File: config.mk
export PLATFORM = ihp-sg13g2
export DESIGN_NAME = mips_multicycle_ctrl
export DESIGN_NICKNAME = d
export VERILOG_FILES = /design/src/rtl/mips_multicycle_ctrl.sv
export SDC_FILE = /design/constraint.sdc
export NUM_CORES = 1
export LEC_CHECK = 0
export ABC_AREA = 1
export BUFFER_PORTS_ARGS = -buffer_cell sg13g2_buf_2
export CAP_MARGIN = 10
export CELL_PAD_IN_SITES_DETAIL_PLACEMENT = 1
export CELL_PAD_IN_SITES_GLOBAL_PLACEMENT = 2
export CORE_ASPECT_RATIO = 0.5
export CORE_MARGIN = 30
export CORE_UTILIZATION = 31
export DETAILED_ROUTE_END_ITERATION = 12
export HOLD_SLACK_MARGIN = 0.05
export PLACE_DENSITY = 0.87
export SETUP_SLACK_MARGIN = 0.1
export SLEW_MARGIN = 20
export SYNTH_ARGS = -nofsm -noshare
export SYNTH_HDL_FRONTEND = slang
export SYNTH_SLANG_ARGS = --single-unit
File: constraint.sdc
create_clock -name CLK -period 1.4 [get_ports CLK]
set_clock_uncertainty 0.2 [all_clocks]
set_input_delay 0.21 -clock CLK [delete_from_list [all_inputs] [get_ports CLK]]
set_output_delay 0.21 -clock CLK [all_outputs]
set_load 0.01 [all_outputs]
File: src/rtl/mips_multicycle_ctrl.sv
// mips_multicycle_ctrl: multi-cycle FSM sequencing the MIPS datapath.
// Optional macro SINGLE_STEP_EN adds a step input that gates IDLE -> FETCH.
module mips_multicycle_ctrl #(
  parameter int CNT_W       = 16,
  parameter int MEM_TIMEOUT = 15
) (
  input  logic             CLK,
  input  logic             reset,
`ifdef SINGLE_STEP_EN
  input  logic             step,
`endif
  input  logic [5:0]       opcode,
  input  logic             zero,
  input  logic             mem_ready,
  output logic             pc_we,
  output logic [1:0]       pc_src,
  output logic             ir_we,
  output logic             reg_we,
  output logic             reg_dst,
  output logic             mem_to_reg,
  output logic             alu_src_b,
  output logic             mem_re,
  output logic             mem_we,
  output logic             retire,
  output logic [CNT_W-1:0] instr_cnt,
  output logic [2:0]       state,
  output logic             err
);

  typedef enum logic [2:0] {
    S_IDLE   = 3'd0,
    S_FETCH  = 3'd1,
    S_DECODE = 3'd2,
    S_EXEC   = 3'd3,
    S_MEM    = 3'd4,
    S_WB     = 3'd5,
    S_HALT   = 3'd7
  } state_t;

  localparam logic [5:0] OP_R   = 6'b000000;
  localparam logic [5:0] OP_LW  = 6'b100011;
  localparam logic [5:0] OP_SW  = 6'b101011;
  localparam logic [5:0] OP_BEQ = 6'b000100;
  localparam logic [5:0] OP_J   = 6'b000010;

  localparam logic [7:0] WAIT_LAST = 8'(MEM_TIMEOUT - 1);

`ifdef SINGLE_STEP_EN
  localparam state_t S_RET = S_IDLE;
`else
  localparam state_t S_RET = S_FETCH;
`endif

  state_t           st_q, st_d;
  logic [5:0]       op_q, op_d;
  logic [7:0]       wait_q, wait_d;
  logic             err_q, err_d;
  logic [CNT_W-1:0] cnt_q;
  logic             ret_raw;
  logic             go;

  logic is_r, is_lw, is_sw, is_beq, is_j;
  logic dec_ok;

  assign is_r   = (op_q == OP_R);
  assign is_lw  = (op_q == OP_LW);
  assign is_sw  = (op_q == OP_SW);
  assign is_beq = (op_q == OP_BEQ);
  assign is_j   = (op_q == OP_J);

  assign dec_ok = (opcode == OP_R)  ||
                  (opcode == OP_LW) ||
                  (opcode == OP_SW) ||
                  (opcode == OP_BEQ) ||
                  (opcode == OP_J);

`ifdef SINGLE_STEP_EN
  assign go = step;
`else
  assign go = 1'b1;
`endif

  // A retire in the reset cycle is abandoned, so it never reaches the counter.
  assign retire    = ret_raw & ~reset;
  assign instr_cnt = cnt_q;
  assign state     = st_q;
  assign err       = err_q;

  // Next-state and strobe decode from state, latched opcode and zero.
  always_comb begin
    st_d       = st_q;
    op_d       = op_q;
    wait_d     = wait_q;
    err_d      = err_q;
    pc_we      = 1'b0;
    pc_src     = 2'b00;
    ir_we      = 1'b0;
    reg_we     = 1'b0;
    reg_dst    = 1'b0;
    mem_to_reg = 1'b0;
    alu_src_b  = 1'b0;
    mem_re     = 1'b0;
    mem_we     = 1'b0;
    ret_raw    = 1'b0;
    unique case (st_q)
      S_IDLE: begin
        if (go) st_d = S_FETCH;
      end
      S_FETCH: begin
        ir_we = 1'b1;
        pc_we = 1'b1;
        st_d  = S_DECODE;
      end
      S_DECODE: begin
        op_d = opcode;
        if (dec_ok) begin
          st_d = S_EXEC;
        end else begin
          st_d  = S_HALT;
          err_d = 1'b1;
        end
      end
      S_EXEC: begin
        alu_src_b = is_lw | is_sw;
        unique case (1'b1)
          is_r: st_d = S_WB;
          is_lw, is_sw: begin
            st_d   = S_MEM;
            wait_d = 8'd0;
          end
          is_beq: begin
            pc_we   = zero;
            pc_src  = 2'b01;
            ret_raw = 1'b1;
            st_d    = S_RET;
          end
          is_j: begin
            pc_we   = 1'b1;
            pc_src  = 2'b10;
            ret_raw = 1'b1;
            st_d    = S_RET;
          end
          default: begin
            st_d  = S_HALT;
            err_d = 1'b1;
          end
        endcase
      end
      S_MEM: begin
        alu_src_b = 1'b1;
        mem_re    = is_lw;
        mem_we    = is_sw;
        // Ready beats a timeout that lands in the same cycle.
        if (mem_ready) begin
          if (is_lw) begin
            st_d = S_WB;
          end else begin
            ret_raw = 1'b1;
            st_d    = S_RET;
          end
        end else if (wait_q == WAIT_LAST) begin
          st_d  = S_HALT;
          err_d = 1'b1;
        end else begin
          wait_d = wait_q + 8'd1;
        end
      end
      S_WB: begin
        reg_we     = 1'b1;
        reg_dst    = is_r;
        mem_to_reg = is_lw;
        ret_raw    = 1'b1;
        st_d       = S_RET;
      end
      S_HALT: st_d = S_HALT;
      default: st_d = S_IDLE;
    endcase
  end

  // State, latched opcode, wait counter, sticky error and retire counter.
  always_ff @(posedge CLK) begin
    if (reset) begin
      st_q   <= S_IDLE;
      op_q   <= 6'd0;
      wait_q <= 8'd0;
      err_q  <= 1'b0;
      cnt_q  <= '0;
    end else begin
      st_q   <= st_d;
      op_q   <= op_d;
      wait_q <= wait_d;
      err_q  <= err_d;
      if (retire) cnt_q <= cnt_q + CNT_W'(1);
    end
  end

endmodule

==> reports/metrics.yaml, run 1 <==
status: "finished with violations"
violations: "setup timing"
drc: 0
min_period_ns: 1.71
start_kind: "flop"
whs_endpoint: "op_q[2]$_SDFFE_PP0P_"
post_drt_wl_per_cell_um: 22.6
vias: 2246
p_leak_nw: 303
drt-pass1-iter-count: 4
synth_area_um2: 3470
synthCells: 251
ys.flop_type: "dfrbpq_1"
port_buffers: 40
clockRootBuffer: "buf_8"
grt_pass1_wl_um: 14900
max_freq_mhz: 586
pre_cts_slack_ns: -0.134
r2r_end: "instr_cnt[15]$_SDFFE_PP0P_"
drt-vias-per-instance: 5.08
yosys.cell_types.count: 30
cts_sinks: 34
fin_util_pct: 51.6
report.final.slew_viol_count: 0
initial_core_util_pct: 32.4
p_switching_mw: 0.855
die_x_um: 210
rsz0062_at_grt: "yes"
final_area_um2: 5530
hp-class: "input pin to flop"
p_clk_share_pct: 24.6
hold_depth: 3
cts_inserted_buffers: 9
internal_power_mw: 2.41
ys_seq_elements: 34
fillers: 811
antenna_found_initial: 0
end_kind: "flop"
slew_headroom_pct: 90.8
arrival_ns: 1.56
combPwrFrac_pct: 28.1
drv_cap: 0
use_metal4_pct: 0
drv_fanout: 0
ios: 41
whs_ns: 0.0653
hold_violations: 0
setup-tns-final_ns: -3.28
routed_wirelength_um: 9980
metal2_usage_pct: 13.7
drt_iter0_drc: 103
die_area_um2: 28300
cp_max_fo: 3
synth_commonest_cells: "inv_1, dfrbpq_1, a21oi_1, nand2_1, nor2_1"
powerDensity_nw_per_um2: 589
fin_ws_ns: -0.306
synth_warnings: 1
core_um2: 10700
drive_gt1_share_pct: 38.5
clk_pin_slew_worst_paths_ns: 0.03
cts_tree: "built"
grt_max_degree: 9
die_height_um: 135
peakVddDrop_mv: 5.72
grt_busiest_layer: "Metal2"
crit_type: "flop to flop"
nets: 447
sw_frac_of_total_pct: 26.2
ff2ff_setup_slack_ns: -0.31
worstPathRequired_ns: 1.25
max_slew.worst_pin.slew_ns: 0.231
postSynthAreaPerCell_um2: 13.8
synth.top_cell.area_share_pct: 48.0
grtUsagemetal3_pct: 5.83
nWellTaps: 0
hp-start: "opcode[2]"
gp_congestion: 0.475
dp.final_hpwl_um: 7130
synth.area.top_cells: "dfrbpq_1, a21oi_1, inv_1"
h-tree-depth: 3
area_delta_synth_final_pct: 59.3
grt_overflow: 0
grt_pass1_vias: 2293
yosysTopAreaCell: "dfrbpq_1"
timing.rr.start: "op_q[4]$_SDFFE_PP0P_"
p_seq_share_pct: 47.2
rows: 19
clk_latency_ns: 0.18
num_antenna_cells: 0
detail-route-antenna-nets: 0
placed_cell_area_um2: 4560
ys_seq_area_share_pct: 48.0
synth.most_common_cell: "inv_1"
finalSetupViolCount: 24
min_period_over_period_pct: 122
clockBufferDepth: 2
grt_usage_pct: 4.63
reg2reg_depth: 13
[final cells by class]
type | instances | area, um2 | area share [%]
Sequential cell | 34 | 1680 | 30.4
Inverter | 47 | 305 | 5.51
Clock inverter | 6 | 32.7 | 0.590
Clock buffer | 10 | 220 | 3.97
Tie cell | 34 | 247 | 4.46
Multi-Input combinational cell | 163 | 1730 | 31.3
Timing Repair Buffer | 148 | 1310 | 23.7
[cells in the final DEF, fill, tap and decap left out, types with 3 or more instances in the layout]
master / count
nand2_2: 13
nor3_2: 15
inv_2: 15
nor3_1: 7
nand2_1: 17
nor2_1: 13
nor2b_2: 5
nand3_1: 14
nand4_1: 3
a21oi_1: 20
buf_1: 80
o21ai_1: 12
tiehi: 34
a21oi_2: 8
buf_2: 59
inv_1: 34
dfrbpq_1: 24
dlygate4sd3_1: 3
inv_4: 4
nor2_2: 21
dfrbpq_2: 10
buf_8: 15
[repair_timing]
action                                  in CTS  in global routing
setup buffers                               29                  7
endpoints found under the hold margin        3                  0
hold buffers                                 3                  0
endpoints found under the setup margin      41                 41
gates resized for setup                     66                 31
pin swaps                                   26                  7
[per-layer routing]
layer | vias up | routed length [um]
Metal4 | 0 | 236
Metal3 | 45 | 3250
Metal5 | - | 0
Metal2 | 1014 | 6490
Metal1 | 1187 | -
[state kept, by name, indices dropped and copies added, names as in the netlist]
signal and cells:
instr_cnt 16, op_q 6, err 1, wait_q 8, state 3
[power by group through the flow]
stage / combinational (mW) / clock, mW / sequential [mW]
floorplan: 0.353 / 0 / 1.56
global placement: 0.675 / 0 / 1.54
detailed placement: 0.700 / 0 / 1.55
CTS: 0.833 / 0.827 / 1.54
global route: 1.02 / 0.860 / 1.55
finish: 0.918 / 0.803 / 1.54
[per-stage QoR]
step           instances  power [mW]
6_report             442        3.26
5_1_grt              442        3.43
2_1_floorplan        284        1.92
3_3_place_gp         387        2.22
3_5_place_dp         387        2.25
4_1_cts              435        3.20
[logic make-up (layout without fill, tap and decap cells)]
family,after synthesis,in the layout,synth area share (%)
and+or+nand+nor,118,118,30.3
AOI/OAI and AO/OA,43,43,11.7
DFF,34,34,48.0
xor gates and xnor gates,2,2,0.836
other,1,34,0.209
buffers and inverters,53,211,9.09
[how the worst max path moves through the flow]
stage	startpoint	to	slack [ns]	cells after the start
floorplan	state[2]$_SDFFE_PP0P_	instr_cnt[15]$_SDFFE_PP0P_	-0.06	12
global placement	op_q[5]$_SDFFE_PP0P_	instr_cnt[8]$_SDFFE_PP0P_	-0.04	14
detailed placement	op_q[4]$_SDFFE_PP0P_	instr_cnt[7]$_SDFFE_PP0P_	-0.13	15
CTS	op_q[4]$_SDFFE_PP0P_	instr_cnt[15]$_SDFFE_PP0P_	-0.19	13
global route	op_q[4]$_SDFFE_PP0P_	instr_cnt[13]$_SDFFE_PP0P_	-0.46	13
finish	op_q[4]$_SDFFE_PP0P_	instr_cnt[15]$_SDFFE_PP0P_	-0.31	13
[critical path, stage by stage, from the launching register on]
cell      delay [ns]
dfrbpq_2        0.19
nor2_2          0.08
nand3_1         0.13
nor2_2          0.10
nand2_2         0.07
nand3_1         0.08
buf_1           0.09
buf_1           0.07
nand4_1         0.11
buf_2           0.13
nor3_2          0.13
nand2_2         0.09
nand2b_2        0.04
nor2b_2         0.09
No activity file was read; power rests on OpenSTA's default activity.
==> run 2: changes to the inputs <==
--- a/config.mk
+++ b/config.mk
@@ -12,10 +12,11 @@
 export CELL_PAD_IN_SITES_GLOBAL_PLACEMENT = 2
 export CORE_ASPECT_RATIO = 0.5
 export CORE_MARGIN = 30
-export CORE_UTILIZATION = 31
+export CORE_UTILIZATION = 32
+export CTS_BUF_LIST = sg13g2_buf_4 sg13g2_buf_8
 export DETAILED_ROUTE_END_ITERATION = 12
 export HOLD_SLACK_MARGIN = 0.05
-export PLACE_DENSITY = 0.87
+export PLACE_DENSITY = 0.89
 export SETUP_SLACK_MARGIN = 0.1
 export SLEW_MARGIN = 20
 export SYNTH_ARGS = -nofsm -noshare
==> run 2 against run 1 <==
  * Clock power down 2.5%
  * Final cell count up 1.1%
  * Sequential cell count unchanged
  * First-iteration DRC count up 8.7%
  * Sequential share of layout area up 0.62 points
  * Via count up 1.0%
  * The flow still finishes with violations (setup timing)
  * Cell area down 2.2%
  * Maximum frequency up 5.8%
==> reports/metrics.yaml, run 2 (synthesized netlist as in run 1, its figures left out) <==
rsz0062_at_grt: "yes"  # unchanged
final_area_um2: 5410  # was 5530 um2
reg2reg_depth: 12  # was 13
h-tree-depth: 3  # unchanged
core_um2: 10500  # was 10700 um2
die_area_um2: 27700  # was 28300 um2
area_delta_synth_final_pct: 55.8  # was 59.3%
whs_endpoint: "op_q[2]$_SDFFE_PP0P_"  # unchanged
report.final.slew_viol_count: 0  # unchanged
ff2ff_setup_slack_ns: -0.21  # was -0.31 ns
drv_cap: 0  # unchanged
drt-vias-per-instance: 5.08  # about the same
hp-start: "opcode[2]"  # unchanged
slew_headroom_pct: 90.8  # about the same
grt_pass1_wl_um: 14500  # was 14900 um
drc: 0  # unchanged
cp_max_fo: 4  # was 3
timing.rr.start: "op_q[5]$_SDFFE_PP0P_"  # was op_q[4]$_SDFFE_PP0P_
worstPathRequired_ns: 1.25  # about the same
min_period_ns: 1.61  # was 1.71 ns
arrival_ns: 1.46  # was 1.56 ns
largest_reg_flops: 16  # unchanged
gp_congestion: 0.480  # was 0.475
drv_fanout: 0  # unchanged
crit_type: "flop to flop"  # unchanged
fin_ws_ns: -0.211  # was -0.306 ns
rows: 19  # unchanged
max_slew.worst_pin.slew_ns: 0.230  # was 0.231 ns
mostFrequentLayoutCell: "buf_1"  # unchanged
min_period_over_period_pct: 115  # was 122%
r2r_end: "instr_cnt[15]$_SDFFE_PP0P_"  # unchanged
drive_gt1_share_pct: 33.1  # was 38.5%
cts_tree: "built"  # unchanged
fin_util_pct: 51.3  # was 51.6%
max_freq_mhz: 621  # was 586 MHz
drt-pass1-iter-count: 6  # was 4
detail-route-antenna-nets: 0  # unchanged
die_height_um: 134  # was 135 um
drt_iter0_drc: 112  # was 103
grt_usage_pct: 4.58  # was 4.63%
p_leak_nw: 294  # was 303 nW
port_buffers: 40  # unchanged
clockRootBuffer: "buf_8"  # unchanged
violations: "setup timing"  # unchanged
cts_sinks: 34  # unchanged
peakVddDrop_mv: 6.37  # was 5.72 mV
nWellTaps: 0  # unchanged
antenna_found_initial: 0  # unchanged
cts_inserted_buffers: 9  # unchanged
critPathLaunch: "op_q[5]$_SDFFE_PP0P_"  # was op_q[4]$_SDFFE_PP0P_
finalSetupViolCount: 30  # was 24
status: "finished with violations"  # unchanged
end_kind: "flop"  # unchanged
start_kind: "flop"  # unchanged
post_drt_wl_per_cell_um: 23.0  # was 22.6 um
nets: 452  # was 447
hold_violations: 0  # unchanged
placed_cell_area_um2: 4600  # was 4560 um2
grt_pass1_vias: 2237  # was 2293
vias: 2269  # was 2246
num_antenna_cells: 0  # unchanged
hp-class: "input pin to flop"  # unchanged
grt_max_degree: 9  # unchanged
pre_cts_slack_ns: -0.106  # was -0.134 ns
die_x_um: 207  # was 210 um
grt_overflow: 0  # unchanged
routed_wirelength_um: 10300  # was 9980 um
layout_common_cells: "buf_1, buf_2, inv_1"  # was buf_1, buf_2, inv_1, tiehi, dfrbpq_1
clk_latency_ns: 0.17  # was 0.18 ns
power_mw: 3.30  # was 3.26 mW
ios: 41  # unchanged
clockBufferDepth: 2  # unchanged
hold_depth: 3  # unchanged
powerDensity_nw_per_um2: 609  # was 589 nW/um2
dp.final_hpwl_um: 7120  # was 7130 um
clk_pin_slew_worst_paths_ns: 0.03  # about the same
initial_core_util_pct: 32.9  # was 32.4%
[run 2: how the worst max path moves through the flow]
| stage | end | slack (ns) | depth (start not counted) |
|---|---|---|---|
| after detailed placement | instr_cnt[8]$_SDFFE_PP0P_ | -0.11 | 14 |
| final | instr_cnt[15]$_SDFFE_PP0P_ | -0.21 | 12 |
| after global routing | instr_cnt[15]$_SDFFE_PP0P_ | -0.32 | 12 |
| after global placement | instr_cnt[15]$_SDFFE_PP0P_ | -0.04 | 11 |
| after floorplan | instr_cnt[15]$_SDFFE_PP0P_ | -0.06 | 12 |
| after CTS | reg_dst | -0.16 | 11 |
[run 2: layout make-up]
type | count | area (um2)
Clock buffer | 9 | 212
Clock inverter | 7 | 38.1
Fill cell | 807 | 5140
Inverter | 47 | 296
Multi-Input combinational cell | 163 | 1680
Sequential cell | 34 | 1680
Tie cell | 34 | 247
Timing Repair Buffer | 153 | 1260
[run 2: per-layer routing]
| metal | track usage [%] | wire (um) | vias to the layer above | share of wire, % |
|---|---|---|---|---|
| Metal1 | - | - | 1188 | - |
| Metal2 | 12.7 | 6370 | 1038 | 62 |
| Metal3 | 6.31 | 3640 | 41 | 35 |
| Metal4 | 0 | 253 | 2 | 2.5 |
| Metal5 | 0 | 13 | - | 0.13 |
[run 2: repair_timing]
action / CTS / global route
endpoints found under the setup margin: 33 / 44
resized for setup: 37 / 35
setup buffers: 27 / 11
pin swaps: 15 / 19
hold buffers: 0 / 0
[run 2: stage by stage]
stage          setup TNS [ns]  hold WS, ns  cells
4_1_cts                 -1.88       0.0509    436
3_5_place_dp           -0.956       0.0944    393
3_3_place_gp           -0.240       0.0864    393
6_report                -3.59       0.0621    447
2_1_floorplan          -0.149       0.0808    284
5_1_grt                 -6.81       0.0663    447
[run 2: critical path, stage by stage (launching register included)]
cell,delay (ns)
dfrbpq_2,0.19
nor2_2,0.07
buf_1,0.08
nand2_1,0.07
nor2_1,0.11
a21oi_1,0.09
nand3_1,0.08
nand4_1,0.11
buf_2,0.12
nor3_2,0.14
nand2_2,0.09
nand2b_2,0.04
nor2b_2,0.09
[run 2: power breakdown]
group / total (mW) / internal [mW] / switching, mW
registers: 1.55 / 1.49 / 0.0661
logic: 0.960 / 0.436 / 0.524
clock network: 0.783 / 0.486 / 0.297
==> run 3: changes to the inputs <==
--- a/config.mk
+++ b/config.mk
@@ -6,7 +6,7 @@
 export NUM_CORES = 1
 export LEC_CHECK = 0
 export ABC_AREA = 1
-export BUFFER_PORTS_ARGS = -buffer_cell sg13g2_buf_2
+export BUFFER_PORTS_ARGS = -buffer_cell sg13g2_buf_4
 export CAP_MARGIN = 10
 export CELL_PAD_IN_SITES_DETAIL_PLACEMENT = 1
 export CELL_PAD_IN_SITES_GLOBAL_PLACEMENT = 2
==> run 3 against run 2 <==
  * The run still ends with setup timing unresolved
  * Sequential cell count is the same
  * Combinational power grew 14%
  * Worst setup slack lost 0.017 ns
  * First-iteration DRC count grew 15%
  * Critical path type unchanged
  * Largest power group unchanged
==> reports/metrics.yaml, run 3 (synthesized netlist as in run 1, its figures left out) <==
status: "finished with violations"  # unchanged
violations: "setup timing"  # unchanged
hold_violations: 0  # unchanged
start_kind: "flop"  # unchanged
rsz0062_at_grt: "yes"  # unchanged
fin_ws_ns: -0.228  # was -0.211 ns
timing.rr.start: "op_q[5]$_SDFFE_PP0P_"  # unchanged
grt_pass1_vias: 2428  # was 2237
multi_input_area_um2: 1700  # was 1680 um2
power_mw: 3.44  # was 3.30 mW
internal_power_mw: 2.50  # was 2.41 mW
p_switching_mw: 0.935  # was 0.887 mW
grt_pass1_wl_um: 16200  # was 14500 um
critPathLaunch: "op_q[5]$_SDFFE_PP0P_"  # unchanged
worstPathRequired_ns: 1.24  # was 1.25 ns
drc: 0  # unchanged
seqCellArea_um2: 1680  # unchanged
grt_max_degree: 9  # unchanged
hp-class: "input pin to flop"  # unchanged
end_kind: "flop"  # unchanged
die_x_um: 207  # unchanged
setup-tns-final_ns: -3.69  # was -3.59 ns
routed_wirelength_um: 11600  # was 10300 um
sw_frac_of_total_pct: 27.2  # was 26.9%
max_slew.worst_pin.slew_ns: 0.220  # was 0.230 ns
drv_fanout: 0  # unchanged
p_seq_share_pct: 45.2  # was 47.1%
drv_cap: 0  # unchanged
die_area_um2: 27700  # unchanged
max_freq_mhz: 614  # was 621 MHz
area_delta_synth_final_pct: 67.7  # was 55.8%
antenna_found_initial: 0  # unchanged
fin_util_pct: 55.2  # was 51.3%
final_area_um2: 5820  # was 5410 um2
post_drt_wl_per_cell_um: 25.3  # was 23.0 um
gp_congestion: 0.478  # was 0.480
drt_iter0_drc: 129  # was 112
vias: 2402  # was 2269
rows: 19  # unchanged
clk_latency_ns: 0.17  # about the same
grt_usage_pct: 5.07  # was 4.58%
powerDensity_nw_per_um2: 591  # was 609 nW/um2
layout_common_cells: "buf_1, buf_4, inv_1"  # was buf_1, buf_2, inv_1
peakVddDrop_mv: 5.46  # was 6.37 mV
report.final.slew_viol_count: 0  # unchanged
drive_gt1_share_pct: 34.9  # was 33.1%
cp_max_fo: 2  # was 4
p_leak_nw: 278  # was 294 nW
cts_inserted_buffers: 9  # unchanged
die_height_um: 134  # unchanged
nWellTaps: 0  # unchanged
dp.final_hpwl_um: 7420  # was 7120 um
nets: 463  # was 452
placedCellCount: 390  # was 393
placed_cell_area_um2: 4800  # was 4600 um2
cts_sinks: 34  # unchanged
min_period_over_period_pct: 116  # was 115%
grt_overflow: 0  # unchanged
drt-vias-per-instance: 5.24  # was 5.08
whs_ns: 0.0574  # was 0.0621 ns
finalSetupViolCount: 31  # was 30
clockRootBuffer: "buf_8"  # unchanged
initial_core_util_pct: 32.9  # unchanged
arrival_ns: 1.47  # was 1.46 ns
clockBufferDepth: 2  # unchanged
core_um2: 10500  # unchanged
mostFrequentLayoutCell: "buf_1"  # unchanged
h-tree-depth: 3  # unchanged
combPwrFrac_pct: 31.6  # was 29.1%
fillers: 779  # was 807
largest_reg_flops: 16  # unchanged
port_buffers: 40  # unchanged
fin_cells: 458  # was 447
ios: 41  # unchanged
num_antenna_cells: 0  # unchanged
detail-route-antenna-nets: 0  # unchanged
hp-start: "opcode[5]"  # was opcode[2]
drt-pass1-iter-count: 4  # was 6
slew_headroom_pct: 91.2  # was 90.8%
clk_pin_slew_worst_paths_ns: 0.03  # about the same
crit_type: "flop to flop"  # unchanged
cts_tree: "built"  # unchanged
pre_cts_slack_ns: -0.129  # was -0.106 ns
min_period_ns: 1.63  # was 1.61 ns
p_clk_share_pct: 23.2  # was 23.8%
-- run 3: changes by cell type in the layout (fill, tap and decap cells not counted), moves of 3 or more --
cell	previous run	this run
nand2_2	13	10
nor2_1	17	14
buf_2	54	18
buf_4	0	40
nor2_2	17	20
nand2_1	17	20
buf_8	12	17
nor3_2	12	15
nor3_1	10	7
-- run 3: timing repair --
action / CTS / global route
setup endpoints to repair: 39 / 43
setup buffers: 40 / 11
hold buffers: 1 / 0
pin swaps: 23 / 21
gates resized for setup: 50 / 36
endpoints found under the hold margin: 2 / 0
-- run 3: worst max-delay path: stages (launching register included) --
cell	delay, ns
dfrbpq_2	0.20
inv_2	0.04
nor3_2	0.11
buf_1	0.09
buf_1	0.06
nand2_1	0.08
nor2_2	0.09
buf_1	0.10
buf_1	0.09
buf_1	0.09
buf_1	0.09
buf_1	0.08
nor2_1	0.06
o21ai_1	0.06
a21oi_1	0.07
-- run 3: final timing paths --
| check | slack (ns) | end | cells after the start |
|---|---|---|---|
| max reg2reg | -0.23 | wait_q[0]$_SDFFE_PP0P_ | 14 |
| max | -0.23 | wait_q[0]$_SDFFE_PP0P_ | 14 |
| min reg2reg | 0.11 | wait_q[5]$_SDFFE_PP0P_ | 2 |
| min | 0.06 | op_q[5]$_SDFFE_PP0P_ | 3 |
-- run 3: power groups by stage --
stage | Clock (mW) | Sequential, mW | Combinational, mW
detailed placement | 0 | 1.55 | 0.775
global route | 0.845 | 1.56 | 1.19
finish | 0.798 | 1.56 | 1.09
CTS | 0.812 | 1.54 | 0.926
floorplan | 0 | 1.56 | 0.353
global placement | 0 | 1.55 | 0.737
-- run 3: final cells by class --
| class | count | share of cell area [%] |
|---|---|---|
| Multi-Input combinational cell | 163 | 29.2 |
| Timing Repair Buffer | 164 | 28.4 |
| Clock buffer | 9 | 3.64 |
| Sequential cell | 34 | 28.8 |
| Clock inverter | 7 | 0.654 |
| Tie cell | 34 | 4.24 |
| Inverter | 47 | 5.08 |
-- run 3: per-layer routing --
| layer | track usage (%) | routed length, um |
|---|---|---|
| Metal3 | 6.63 | 3980 |
| Metal5 | 0 | 1 |
| Metal2 | 14.2 | 7170 |
| Metal4 | 0.320 | 450 |
